## src/rtl/pipe_hazard_ctrl_pkg.sv

```systemverilog
// Shared encodings and match helper for the MIPS pipeline hazard controller.
package pipe_hazard_ctrl_pkg;

  // EX operand mux selects
  localparam logic [1:0] FWD_REG   = 2'b00;
  localparam logic [1:0] FWD_EXMEM = 2'b10;
  localparam logic [1:0] FWD_MEMWB = 2'b01;

  // Hazard FSM state encodings
  localparam logic ST_RUN    = 1'b0;
  localparam logic ST_LSTALL = 1'b1;

  // $zero is hard-wired; it never carries a dependency
  localparam logic [4:0] REG_ZERO = 5'd0;

  // True when a writing stage's destination feeds the given source register
  function automatic logic reg_hit(input logic       we,
                                   input logic [4:0] dst,
                                   input logic [4:0] src);
    return we && (dst != REG_ZERO) && (dst == src);
  endfunction

endpackage

```

## src/rtl/pipe_hazard_ctrl_fwd_unit.sv

```systemverilog
// Combinational forwarding selects for the EX ALU operands and the WB->ID bypass.
module pipe_hazard_ctrl_fwd_unit
  import pipe_hazard_ctrl_pkg::*;
(
  input  logic [4:0] id_rs,
  input  logic [4:0] id_rt,
  input  logic [4:0] idex_rs,
  input  logic [4:0] idex_rt,
  input  logic       exmem_regwrite,
  input  logic [4:0] exmem_wreg,
  input  logic       memwb_regwrite,
  input  logic [4:0] memwb_wreg,
  output logic [1:0] fwd_a,
  output logic [1:0] fwd_b,
  output logic       fwdid_a,
  output logic       fwdid_b
);

  // EX/MEM is checked first: it holds the youngest value of a register
  always_comb begin
    fwd_a = FWD_REG;
    if (reg_hit(exmem_regwrite, exmem_wreg, idex_rs)) begin
      fwd_a = FWD_EXMEM;
    end else if (reg_hit(memwb_regwrite, memwb_wreg, idex_rs)) begin
      fwd_a = FWD_MEMWB;
    end

    fwd_b = FWD_REG;
    if (reg_hit(exmem_regwrite, exmem_wreg, idex_rt)) begin
      fwd_b = FWD_EXMEM;
    end else if (reg_hit(memwb_regwrite, memwb_wreg, idex_rt)) begin
      fwd_b = FWD_MEMWB;
    end
  end

  // Register file reads in ID see the value being written back this cycle
  always_comb begin
    fwdid_a = reg_hit(memwb_regwrite, memwb_wreg, id_rs);
    fwdid_b = reg_hit(memwb_regwrite, memwb_wreg, id_rt);
  end

endmodule

```

## src/rtl/pipe_hazard_ctrl.sv

```systemverilog
// Hazard controller for the 5-stage MIPS pipeline: load-use interlock, taken-branch
// flush, EX forwarding selects, WB->ID bypass and saturating stall/flush counters.
module pipe_hazard_ctrl #(
  parameter int unsigned LOAD_STALL_CYCLES = 1,
  parameter int unsigned CNT_W             = 16
) (
  input  logic             CLK,
  input  logic             RST,
  input  logic [4:0]       ID_RS,
  input  logic [4:0]       ID_RT,
  input  logic             ID_USES_RS,
  input  logic             ID_USES_RT,
  input  logic [4:0]       IDEX_RS,
  input  logic [4:0]       IDEX_RT,
  input  logic             IDEX_MemRead,
  input  logic [4:0]       IDEX_WREG,
  input  logic             EXMEM_RegWrite,
  input  logic [4:0]       EXMEM_WREG,
  input  logic             MEMWB_RegWrite,
  input  logic [4:0]       MEMWB_WREG,
  input  logic             PC_SRC,
  output logic             PC_WRITE,
  output logic             IFID_WRITE,
  output logic             IFID_FLUSH,
  output logic             IDEX_BUBBLE,
  output logic             EXMEM_FLUSH,
  output logic [1:0]       FWD_A,
  output logic [1:0]       FWD_B,
  output logic             FWDID_A,
  output logic             FWDID_B,
  output logic [CNT_W-1:0] STALL_CNT,
  output logic [CNT_W-1:0] FLUSH_CNT
);

  import pipe_hazard_ctrl_pkg::*;

  // The first stall cycle is spent in RUN; LSTALL covers the remaining ones
  localparam int unsigned CNT_INIT_INT = (LOAD_STALL_CYCLES > 1) ? (LOAD_STALL_CYCLES - 2) : 0;
  localparam logic [3:0]  CNT_INIT     = CNT_INIT_INT[3:0];

  logic             state_q, state_d;
  logic [3:0]       cnt_q, cnt_d;
  logic [CNT_W-1:0] stall_cnt_q, stall_cnt_d;
  logic [CNT_W-1:0] flush_cnt_q, flush_cnt_d;
  logic             lu;
  logic             stall;

  pipe_hazard_ctrl_fwd_unit u_fwd_unit (
    .id_rs          (ID_RS),
    .id_rt          (ID_RT),
    .idex_rs        (IDEX_RS),
    .idex_rt        (IDEX_RT),
    .exmem_regwrite (EXMEM_RegWrite),
    .exmem_wreg     (EXMEM_WREG),
    .memwb_regwrite (MEMWB_RegWrite),
    .memwb_wreg     (MEMWB_WREG),
    .fwd_a          (FWD_A),
    .fwd_b          (FWD_B),
    .fwdid_a        (FWDID_A),
    .fwdid_b        (FWDID_B)
  );

  // Load-use detection and stall/flush outputs; a taken branch overrides any stall
  always_comb begin
    lu = IDEX_MemRead && (IDEX_WREG != REG_ZERO) &&
         ((ID_USES_RS && (IDEX_WREG == ID_RS)) || (ID_USES_RT && (IDEX_WREG == ID_RT)));
    stall = !PC_SRC && (((state_q == ST_RUN) && lu) || (state_q == ST_LSTALL));

    PC_WRITE    = !stall;
    IFID_WRITE  = !stall;
    IFID_FLUSH  = PC_SRC;
    IDEX_BUBBLE = stall || PC_SRC;
    EXMEM_FLUSH = PC_SRC;
  end

  // FSM next state: extend a load-use stall, abort it on a taken branch
  always_comb begin
    state_d = state_q;
    cnt_d   = cnt_q;
    if (PC_SRC) begin
      state_d = ST_RUN;
      cnt_d   = 4'd0;
    end else begin
      case (state_q)
        ST_RUN: begin
          if (lu && (LOAD_STALL_CYCLES > 1)) begin
            state_d = ST_LSTALL;
            cnt_d   = CNT_INIT;
          end
        end
        ST_LSTALL: begin
          if (cnt_q == 4'd0) begin
            state_d = ST_RUN;
          end else begin
            cnt_d = cnt_q - 4'd1;
          end
        end
        default: begin
          state_d = ST_RUN;
          cnt_d   = 4'd0;
        end
      endcase
    end
  end

  // Saturating event counters
  always_comb begin
    stall_cnt_d = stall_cnt_q;
    flush_cnt_d = flush_cnt_q;
    if (!PC_WRITE && (stall_cnt_q != {CNT_W{1'b1}})) begin
      stall_cnt_d = stall_cnt_q + CNT_W'(1);
    end
    if (PC_SRC && (flush_cnt_q != {CNT_W{1'b1}})) begin
      flush_cnt_d = flush_cnt_q + CNT_W'(1);
    end
  end

  // State and counter registers
  always_ff @(posedge CLK or posedge RST) begin
    if (RST) begin
      state_q     <= ST_RUN;
      cnt_q       <= 4'd0;
      stall_cnt_q <= '0;
      flush_cnt_q <= '0;
    end else begin
      state_q     <= state_d;
      cnt_q       <= cnt_d;
      stall_cnt_q <= stall_cnt_d;
      flush_cnt_q <= flush_cnt_d;
    end
  end

  assign STALL_CNT = stall_cnt_q;
  assign FLUSH_CNT = flush_cnt_q;

endmodule

```

## config.mk

```make
export PLATFORM = asap7
export DESIGN_NAME = pipe_hazard_ctrl
export DESIGN_NICKNAME = d
export VERILOG_FILES = /design/src/rtl/pipe_hazard_ctrl_pkg.sv /design/src/rtl/pipe_hazard_ctrl_fwd_unit.sv /design/src/rtl/pipe_hazard_ctrl.sv
export SDC_FILE = /design/constraint.sdc
export NUM_CORES = 1
export LEC_CHECK = 0
export ABC_AREA = 1
export BUFFER_PORTS_ARGS = -buffer_cell BUFx2_ASAP7_75t_R
export CELL_PAD_IN_SITES_DETAIL_PLACEMENT = 2
export CELL_PAD_IN_SITES_GLOBAL_PLACEMENT = 2
export CORE_AREA = 0.8 0.8 12.4 12.6
export CORNER = WC
export CTS_CLUSTER_DIAMETER = 8
export DETAILED_ROUTE_END_ITERATION = 7
export DIE_AREA = 0 0 13.2 13.4
export GPL_TIMING_DRIVEN = 1
export PLACE_DENSITY_LB_ADDON = 0.25
export SYNTH_ARGS = -nofsm -noshare
export SYNTH_HDL_FRONTEND = slang
export SYNTH_SLANG_ARGS = --single-unit
```

## constraint.sdc

```tcl
# times in ps, capacitances in fF
create_clock -name CLK -period 540 [get_ports CLK]
set_clock_uncertainty 10 [all_clocks]
set_input_delay 54 -clock CLK [delete_from_list [all_inputs] [get_ports CLK]]
set_output_delay 54 -clock CLK [all_outputs]
set_load 10 [all_outputs]
```

# After elaboration in Yosys (flattened, before gate mapping)
# Cells that the tools add are included.
# totals
regBits	37
inputBits	43
output_inout_bits	43
word_cells	56
# op_classes
n_addsub	3
eq_ne	11
mux	10
n_bitwise	1
reduce_logical	27
# op_table
op	count
== test 5 bit	8
adder 16 x 1 -> 16 bit (second input constant)	2
inequality test 16 bit (second input constant)	2
logical AND 1 bit	16
nonzero test 5 bit	3
2-to-1 mux 4 bit	3
2-to-1 mux 1 bit	5
logical NOT 4 bit	1
2-to-1 mux 2 bit	2
subtractor 4 x 1 -> 4 bit (second input constant)	1
logical OR 1 bit	3
logical NOT 1 bit	2
inequality test 2 bit (second input constant)	1
AND reduction 2 bit	1
nonzero test 2 bit	1
inverter 1 bit	1

# Longest topological paths before layout
# Gate-level depths: netlist of the first run.
# logic_depth
ltp_word	8
mapped_depth	10

# By module
# From an unflattened synthesis of the first run, not the netlist that was laid out.
# hier_totals
cells_unflattened	338
area_unflattened_um2	47.181
# modules_own_cells
module	n_inst	cells_each	area_per_inst_um2	seq_area_each_um2
pipe_hazard_ctrl	1	272	38.214	14.026
pipe_hazard_ctrl_fwd_unit	1	66	8.967	0.000

# Worst setup path before layout of the first run
# OpenSTA, ideal clock, no wires.
# synth_path
path_type	reg-to-reg
from	register stall_cnt_q[6], in the netlist STALL_CNT[6]
to	register stall_cnt_q[8], in the netlist STALL_CNT[8]
arrival_time_ps	449.2
slack_ps	42.7
path_stages_with_launch	9
n_path_buf	1
period_less_slack_ps	497.3
cell_sequence	DFFASRHQNx1 -> INVx1 -> NAND2x1 -> NOR3x2 -> NAND3x2 -> INVx3 -> BUFx6f -> OAI21x1 -> OAI21x1
# synth_between
elab_chain_len	2
word_cells_on_any_way	3
# synth_rtl
item	line	rtl
start: declaration	pipe_hazard_ctrl.sv:43	logic [CNT_W-1:0] stall_cnt_q, stall_cnt_d;
start signal: assignment	pipe_hazard_ctrl.sv:128	stall_cnt_q <= stall_cnt_d;
parallel branches: the longest is 2 deep, another holds adder 16 x 1 -> 16 bit	-	
# Several ways; the timed one is not identified.
# A chain may end at the register's enable or synchronous reset.

# Worst setup path in the final report of the first run
# layout_path
from	register flush_cnt_q[0], in the netlist FLUSH_CNT[0]
to	register flush_cnt_q[9], in the netlist FLUSH_CNT[9]
# layout_between
elab_chain_len	2
word_cells_on_any_way	3
# layout_rtl
item	line	rtl
start: declaration	pipe_hazard_ctrl.sv:44	logic [CNT_W-1:0] flush_cnt_q, flush_cnt_d;
start signal: assignment	pipe_hazard_ctrl.sv:129	flush_cnt_q <= flush_cnt_d;
parallel branches: the longest is 2 deep, another holds adder 16 x 1 -> 16 bit	-	
# Several ways; the timed one is not identified.

==> run metrics, run 1 <==
status completed; worst setup path start FLUSH_CNT[0]$_DFFE_PP0P_; overflow left after global routing 0; critical path depth 9; Crit. End Element register; Wirelength per Cell 1.768 um; M4 WL post-DR 84 um; Critical Path RT 583 ps; Worst Path Buf+Inv 1; Ports 86; Horiz. Die Dim 13.20 um; crit-path max FO 9; vias in the first global route 3292; RSZ-0062 raised after global routing false; setup slack at placement 51.52 ps; r2r endpoint FLUSH_CNT[9]$_DFFE_PP0P_; Synth area leader DFFASRHQNx1; DR vias 3124; die area 176.9 um2; Clock Latency Late Sink 81 ps; Post-CTS Setup Bufs 0; Area growth, synth to finish 22.78%; Post-Syn Area 46.92 um2; Startpoint Class register; Slew Limit Fails 0; M2 WL 371 um; largest net degree at the start of global routing 38; Total Wirelength 944 um; yosys warns 1; Final ANT Viol Nets 0; DR WL M3 452 um; Hold Fails Final Rpt 0; Overall Power 228.9 uW; Final Critical Period 489.4 ps; final worst slack 50.57 ps; CTS tree done; Detailed Place HPWL 776.9 um; min-delay worst type in2reg; footprint of the multi-input gates 29.39 um2; # Max-Cap Violations 0; fill cell count 876; Synth cell types 33; first-pass GRT wire length 1544 um; Rel. slew slack 19.39%; register area share after synthesis 29.89%; leading cell types in the layout, fill and taps excluded BUFx2, OAI21x1, XOR2x2; post-cts resize count 0; Seq. cell area 14.03 um2; clock sinks 37; H-tree depth 2; f_max 2.043 GHz; top-area cell type share of the netlist area 29.89%; fin crit share 90.64%; Pwr per Cell Area 3974 nW/um2; number of vias per cell 5.850; Iter 0 DRT Violations 38; root buffer cell BUFx4; post-synthesis average cell area 0.1448 um2; clock buffer depth 2; Synth async-reset ratio 100.0%; Critical R2R Launch FLUSH_CNT[0]$_DFFE_PP0P_; CTS hold repair buffers 0; most frequent CP cell NOR2x2; Cell Chain, Critical Path NOR2x2 -> NAND2x2 -> NOR2x2 -> NAND2x2 -> NOR2x2 -> NAND3x2 -> BUFx2 -> OAI21x1 -> XOR2x2; Final TNS setup 0 ps; CORE AREA 134.2 um2; GP Congestion 0.5286; family with the most delay on the worst path simple AND/OR/NAND/NOR gates; Final Setup Violations 0; crit path capture FLUSH_CNT[9]$_DFFE_PP0P_; # port buffers 85; reg2reg path depth 9; Initial DRT Pass Iterations 4; clock slew seen by the registers of the worst setup and hold paths 36 ps; chip height 13.40 um; commonest non-fill, non-tap cell in the layout BUFx2; WS Path Type reg2reg; Worst-Margin Slew 257.9 ps; synth top area cells DFFASRHQNx1, XOR2x2, OAI21x1; Min Hold Slack 21.72 ps; Placed Area 56.61 um2; Worst R2R Setup Slack 51 ps; row cnt 43; n_diodes 0; Total GRT Usage 6.848%; Starting Density 34.97%; share of layout cells above drive strength 1 46.88%; VDD IR max 1177 uV; ys flop type DFFASRHQNx1; CTS Buf Count 5; # nets final 490; Lkg Pwr 624.3 nW; WP data arrival 533 ps; DRC viols 0; CP peak stage delay 120 ps; Yosys reg bits 37; design area 57.61 um2; Max stage delay cell, worst path DFFASRHQNx1; cells after synthesis 324
## cells in the mapped netlist, types with 2 or more instances
library cell  instances
NOR3x2                2
BUFx3                 3
NAND2x1              17
OAI21x1              47
NAND3x1               6
OA21x2                3
INVx2                 6
NOR2x2                3
NAND3x2               3
INVx1                36
AOI21x1               2
AO21x1                3
AOI211x1              2
AND4x1                6
DFFASRHQNx1          37
XNOR2x2              32
BUFx2                 7
NAND2x2               8
XOR2x2               42
AND2x2                5
OR3x1                 7
NOR2x1               28
AND3x1                9
## layout make-up
class | count | share of cell area, %
clock buffer | 8 | 1.721
inverter | 45 | 3.974
multi-input combinational | 229 | 51.03
sequential | 37 | 24.35
tap | 86 | 4.353
tie | 37 | 2.809
timing repair buffer | 92 | 11.77
## metal layers
layer  up-vias  part of all wire [%]  global-route usage, %
M1        1221                     -                      -
M2        1711                    39                  14.50
M3         150                    48                  13.40
M4          42                   8.9                  3.380
M5           0                   3.7                  2.253
M6           0                     0                      0
M7           -                     0                      0
## per-stage QoR
step | utilization (%) | cells
after detailed placement | 42.20 | 526
after CTS | 42.94 | 534
after global routing | 42.94 | 534
after global placement | 42.20 | 526
final | 42.94 | 534
after floorplan | - | 360
## state kept, by name, indices dropped and copies added (netlist names)
signal and flops:
cnt_q 4, FLUSH_CNT 16, state_q 1, STALL_CNT 16
## logic make-up after synthesis
group | synth area share [%]
AOI/OAI and AO/OA | 14.14
xor gates and xnor gates | 25.30
buffers and inverters | 7.365
DFF | 29.89
other | 0.09323
and+or+nand+nor | 23.21
## worst min-delay path by stage
stage	startpoint	endpoint	slack (ps)	cells after the start
finish	PC_SRC	cnt_q[2]$_DFFE_PP0P_	22	2
global route	PC_SRC	cnt_q[3]$_DFFE_PP0P_	23	2
CTS	PC_SRC	cnt_q[2]$_DFFE_PP0P_	22	2
detailed placement	cnt_q[3]$_DFFE_PP0P_	cnt_q[3]$_DFFE_PP0P_	77	1
global placement	cnt_q[3]$_DFFE_PP0P_	cnt_q[3]$_DFFE_PP0P_	74	1
floorplan	PC_SRC	STALL_CNT[0]$_DFFE_PP0P_	69	3
## where the power goes
group / leakage [nW] / internal, mW / switching, mW
combinational: 528 / 0.0440 / 0.0679
clock: 17.7 / 0.0266 / 0.0219
sequential: 78.2 / 0.0558 / 0.0121
total: 624 / 0.126 / 0.102
No activity file was read; power rests on OpenSTA's default activity.
==> inputs of run 2 (changes only) <==
--- a/config.mk
+++ b/config.mk
@@ -9,13 +9,15 @@
 export BUFFER_PORTS_ARGS = -buffer_cell BUFx2_ASAP7_75t_R
 export CELL_PAD_IN_SITES_DETAIL_PLACEMENT = 2
 export CELL_PAD_IN_SITES_GLOBAL_PLACEMENT = 2
-export CORE_AREA = 0.8 0.8 12.4 12.6
+export CORE_AREA = 0.8 0.8 9 17.3
 export CORNER = WC
 export CTS_CLUSTER_DIAMETER = 8
 export DETAILED_ROUTE_END_ITERATION = 7
-export DIE_AREA = 0 0 13.2 13.4
+export DIE_AREA = 0 0 9.8 18.1
 export GPL_TIMING_DRIVEN = 1
-export PLACE_DENSITY_LB_ADDON = 0.25
+export PLACE_DENSITY_LB_ADDON = 0.1
 export SYNTH_ARGS = -nofsm -noshare
 export SYNTH_HDL_FRONTEND = slang
+export SYNTH_HIERARCHICAL = 1
+export SYNTH_MINIMUM_KEEP_SIZE = 0
 export SYNTH_SLANG_ARGS = --single-unit
==> run 2 against run 1 <==
Effect of this change:
- sequential cell count unchanged
- routed wire length is 6.4% higher
- largest cell class unchanged
- critical path depth decreased by 1
- register-to-register slack gained 17 ps
- sequential share of layout area fell by 0.45 points
==> run metrics, run 2 <==
status completed; Initial DRT Pass Iterations 4; Area growth, synth to finish 24.41%; Placed Area 57.71 um2; GR Layer Usage M4 2.067%; Startpoint Class register; Overall Power 254.4 uW; Lkg Pwr 599.6 nW; cell with the most instances after synthesis OAI21x1; RSZ-0062 raised after global routing false; GRT M2 Usage 13.73%; Iter 0 DRT Violations 37; placed cell count 574; root buffer cell BUFx4; Synth area leader DFFASRHQNx1; Ports 86; Final ANT Viol Nets 0; synth top area cells DFFASRHQNx1, OAI21x1, XOR2x2; CTS tree done; clock sinks 37; Post-CTS Setup Bufs 0; Max stage delay cell, worst path DFFASRHQNx1; Yosys reg bits 37; chip height 18.10 um; Crit. End Element register; f_max 2.116 GHz; Horiz. Die Dim 9.800 um; Total GRT Usage 7.161%; # port buffers 85; register area share after synthesis 29.73%; WS Path Type reg2reg; share of layout cells above drive strength 1 40.43%; Post-Syn Area 47.18 um2; Hold Fails Final Rpt 0; post-synthesis average cell area 0.1396 um2; # Max-Cap Violations 0; die area 177.4 um2; fin crit share 87.53%; Starting Density 35.13%; ys flop type DFFASRHQNx1; n_diodes 0; CTS hold repair buffers 0; Worst-Margin Slew 252.1 ps; GR peak layer M3; final worst slack 67.33 ps; Post-synth top cells OAI21x1, INVx1, DFFASRHQNx1; Final Setup Violations 0; WP data arrival 536 ps; number of vias per cell 5.517; H-tree depth 2; clock slew seen by the registers of the worst setup and hold paths 34 ps; clock buffer depth 2; DR vias 3211; vias in the first global route 3486; global routing usage on M3 16.47%; Pwr per Cell Area 4335 nW/um2; post-cts resize count 0; yosys warns 33; Synth cell types 31; commonest non-fill, non-tap cell in the layout BUFx2; crit-path max FO 15; top-area cell type share of the netlist area 29.73%; first-pass GRT wire length 1631 um; setup slack at placement 67.89 ps; Total Wirelength 1004 um; CP peak stage delay 122 ps; min-delay worst type in2reg; Slew Limit Fails 0; CTS Buf Count 5; Final Critical Period 472.7 ps; # nets final 502; final std cells w/o fill 582; row cnt 61; Critical Path RT 603 ps; cells after synthesis 338; Final TNS setup 0 ps; DRC viols 0; Wirelength per Cell 1.725 um; CORE AREA 134.3 um2; VDD IR max 1303 uV; Rel. slew slack 21.23%; overflow left after global routing 0; largest net degree at the start of global routing 38; design area 58.70 um2; Cell Chain, Critical Path NOR2x2 -> NAND3x2 -> NOR3x2 -> NAND3x2 -> NOR3x2 -> BUFx3 -> OAI21x1 -> OAI21x1; leading cell types in the layout, fill and taps excluded BUFx2, OAI21x1, INVx1; Synth async-reset ratio 100.0%; family with the most delay on the worst path simple AND/OR/NAND/NOR gates; Clock Latency Late Sink 81 ps; Detailed Place HPWL 837.7 um; GP Congestion 0.5177; Worst Path Buf+Inv 1
==> run 2: kinds of logic (layout without fill, tap and decap cells) <==
logic type             after synthesis  after routing  share of synthesized area, %
buffers and inverters               66            152                         7.849
other                                1             37                       0.09271
AND/OR/NAND/NOR                    106            106                         25.28
XOR/XNOR                            58             58                         19.72
flip-flops                          37             37                         29.73
AO/OA/AOI/OAI                       70             70                         17.34
==> run 2: report_power, final <==
| part | switching [mW] | leakage [nW] | internal (mW) | total (mW) |
|---|---|---|---|---|
| sequential | 0.0139 | 80.4 | 0.0626 | 0.0766 |
| clock | 0.0213 | 17.7 | 0.0266 | 0.0479 |
| combinational | 0.0825 | 501 | 0.0469 | 0.130 |
| total | 0.118 | 600 | 0.136 | 0.254 |
==> run 2: layer usage <==
metal  vias up  routed length [um]
M1        1259                   -
M2        1764                 357
M3         120                 545
M4          68                  49
M5           0                  53
M6           0                   0
M7           -                   0
==> run 2: area by class of cell <==
class / instances / area (um2)
Timing Repair Buffer: 90 / 6.590
Tap cell: 122 / 3.558
Inverter: 54 / 2.508
Multi-Input combinational cell: 234 / 29.41
Tie cell: 37 / 1.618
Clock buffer: 8 / 0.9914
Sequential cell: 37 / 14.03
Fill cell: 890 / 75.60
==> run 2: final timing paths <==
check                      slack (ps)                     start                  endpoint  cells past startpoint
hold reg to reg                    78      cnt_q[3]$_DFFE_PP0P_      cnt_q[3]$_DFFE_PP0P_                      1
max in group asynchronous         442                       RST  STALL_CNT[7]$_DFFE_PP0P_                      2
hold / removal                     20                    PC_SRC      cnt_q[3]$_DFFE_PP0P_                      2
setup / recovery                   67  STALL_CNT[0]$_DFFE_PP0P_  STALL_CNT[4]$_DFFE_PP0P_                      8
setup reg to reg                   67  STALL_CNT[0]$_DFFE_PP0P_  STALL_CNT[4]$_DFFE_PP0P_                      8
min in group asynchronous          24                       RST  FLUSH_CNT[0]$_DFFE_PP0P_                      2
==> run 2: worst reg2reg max path: cells and delay by family (launching register included) <==
family | cells | stage delay [ps]
AO/OA/AOI/OAI | 2 | 60
AND/OR/NAND/NOR | 5 | 206
flip-flops | 1 | 122
buffers and inverters | 1 | 67
==> run 2: metrics by stage <==
| step | utilization, % | hold WS, ps |
|---|---|---|
| final | 43.71 | 20.08 |
| after floorplan | - | 67.85 |
| after global routing | 43.71 | 21.69 |
| after global placement | 42.97 | 75.03 |
| after CTS | 43.71 | 21.22 |
| after detailed placement | 42.97 | 79.29 |
==> inputs of run 3 (changes only) <==
--- a/config.mk
+++ b/config.mk
@@ -7,15 +7,12 @@
 export LEC_CHECK = 0
 export ABC_AREA = 1
 export BUFFER_PORTS_ARGS = -buffer_cell BUFx2_ASAP7_75t_R
-export CELL_PAD_IN_SITES_DETAIL_PLACEMENT = 2
-export CELL_PAD_IN_SITES_GLOBAL_PLACEMENT = 2
-export CORE_AREA = 0.8 0.8 9 17.3
+export CORE_AREA = 0.8 0.8 8.1 15.5
 export CORNER = WC
 export CTS_CLUSTER_DIAMETER = 8
 export DETAILED_ROUTE_END_ITERATION = 7
-export DIE_AREA = 0 0 9.8 18.1
-export GPL_TIMING_DRIVEN = 1
-export PLACE_DENSITY_LB_ADDON = 0.1
+export DIE_AREA = 0 0 8.9 16.3
+export PLACE_DENSITY = 0.69
 export SYNTH_ARGS = -nofsm -noshare
 export SYNTH_HDL_FRONTEND = slang
 export SYNTH_HIERARCHICAL = 1
==> run 3 against run 2 <==
Effect of this change:
- non-clock buffer count is 1 higher
- clock power barely moved
- sequential share of layout area grew 0.14 points
- via count fell by 2.0%
- critical endpoint is now FLUSH_CNT[7]$_DFFE_PP0P_
==> run metrics, run 3 (synthesized netlist as in run 2, its figures left out) <==
overflow left after global routing 0; Lkg Pwr 599.1 nW; Total Wirelength 807 um; Starting Density 44.39%; hold path startpoint PC_SRC; fill cell count 609; status completed; M2 WL 299 um; CTS hold repair buffers 0; Clock Latency Late Sink 81 ps; DRC viols 0; Wirelength per Cell 1.418 um; # port buffers 85; final std cells w/o fill 569; Iter 0 DRT Violations 13; Crit. End Element register; RSZ-0062 raised after global routing false; chip height 16.30 um; Critical R2R Launch FLUSH_CNT[0]$_DFFE_PP0P_; Ports 86; Slew Limit Fails 0; fin crit share 90.26%; commonest non-fill, non-tap cell in the layout BUFx2; GP Congestion 0.5654; CORE AREA 106.3 um2; Rel. slew slack 21.28%; leading cell types in the layout, fill and taps excluded BUFx2, OAI21x1, INVx1; Overall Power 253.4 uW; WP data arrival 531 ps; H-tree depth 2; clock sinks 37; Seq. cell area 14.03 um2; Final Setup Violations 0; post-cts resize count 0; M4 WL post-DR 63 um; number of vias per cell 5.529; Horiz. Die Dim 8.900 um; Hold Fails Final Rpt 0; fin util 54.90%; min-delay worst type in2reg; Post-CTS Setup Bufs 0; Top Metal Used M5; placed cell count 561; Detailed Place HPWL 673.5 um; clock slew seen by the registers of the worst setup and hold paths 34 ps; clock buffer depth 2; n_diodes 0; Final Critical Period 487.4 ps; Total GRT Usage 7.228%; # nets final 503; DR WL M3 399 um; CTS tree done; Startpoint Class register; WS Path Type reg2reg; vias in the first global route 3203; Placed Area 57.34 um2; die area 145.1 um2; Final TNS setup 0 ps; design area 58.35 um2; footprint of the multi-input gates 29.41 um2; Pwr per Cell Area 4343 nW/um2; Critical Path RT 584 ps; f_max 2.052 GHz; Worst-Margin Slew 251.9 ps; largest net degree at the start of global routing 38; Max stage delay cell, worst path DFFASRHQNx1; DR vias 3146; Initial DRT Pass Iterations 2; CTS Buf Count 5; crit-path max FO 10; root buffer cell BUFx4; Cell Chain, Critical Path NOR2x1 -> NAND3x1 -> NOR3x1 -> NAND3x1 -> BUFx2 -> OAI21x1 -> XOR2x2; most frequent CP cell NAND3x1; Final ANT Viol Nets 0; first-pass GRT wire length 1347 um; CP peak stage delay 113 ps; # Max-Cap Violations 0; VDD IR max 1858 uV; share of layout cells above drive strength 1 40.56%; worst setup path start FLUSH_CNT[0]$_DFFE_PP0P_; row cnt 54; Area growth, synth to finish 23.67%
==> run 3: cell types whose count changed in the layout (fill, tap and decap cells not counted) <==
cell,change
BUFx2,+2
BUFx3,-2
INVx4,+1
==> run 3: area by class of cell <==
cell class | instances | share of cell area [%]
sequential | 37 | 24.04
clock buffer | 7 | 1.574
timing repair buffer | 91 | 11.37
multi-input combinational | 234 | 50.40
tap | 108 | 5.397
inverter | 54 | 4.298
tie | 37 | 2.774
clock inverter | 1 | 0.1499
==> run 3: stage by stage <==
| step | setup slack, ps | hold slack, ps |
|---|---|---|
| finish | 52.59 | 19.85 |
| global route | 28.50 | 21.15 |
| CTS | 50.41 | 19.71 |
| detailed placement | 54.50 | 74.60 |
| global placement | 62.52 | 73.74 |
| floorplan | 64.53 | 67.85 |
==> run 3: routing by layer <==
layer | GRT usage, % | vias to the layer above
M3 | 14.85 | 145
M5 | 2.692 | 0
M1 | - | 1261
M2 | 15.32 | 1688
M4 | 2.506 | 52
M7 | 0 | -
M6 | 0 | 0
==> run 3: worst paths after layout <==
path | cells after the start | slack, ps | end
worst max-delay path | 7 | 53 | FLUSH_CNT[7]$_DFFE_PP0P_
worst max register to register | 7 | 53 | FLUSH_CNT[7]$_DFFE_PP0P_
min in group asynchronous | 2 | 21 | cnt_q[2]$_DFFE_PP0P_
max in group asynchronous | 2 | 443 | FLUSH_CNT[0]$_DFFE_PP0P_
worst min register to register | 1 | 73 | cnt_q[3]$_DFFE_PP0P_
worst min-delay path | 2 | 20 | cnt_q[3]$_DFFE_PP0P_
==> run 3: critical path: cells and delay by family, from the launching register on <==
kind	cells	cell delay [ps]
simple gates	4	183
compound gates	1	30
buf+inv	1	71
xor+xnor	1	53
flops	1	113
==> run 3: power breakdown <==
part / switching, mW / leakage, nW / internal, mW / total [mW]
combinational: 0.0820 / 501 / 0.0475 / 0.130
clock: 0.0218 / 18.2 / 0.0259 / 0.0478
sequential: 0.0130 / 80.4 / 0.0626 / 0.0757
total: 0.117 / 599 / 0.136 / 0.253
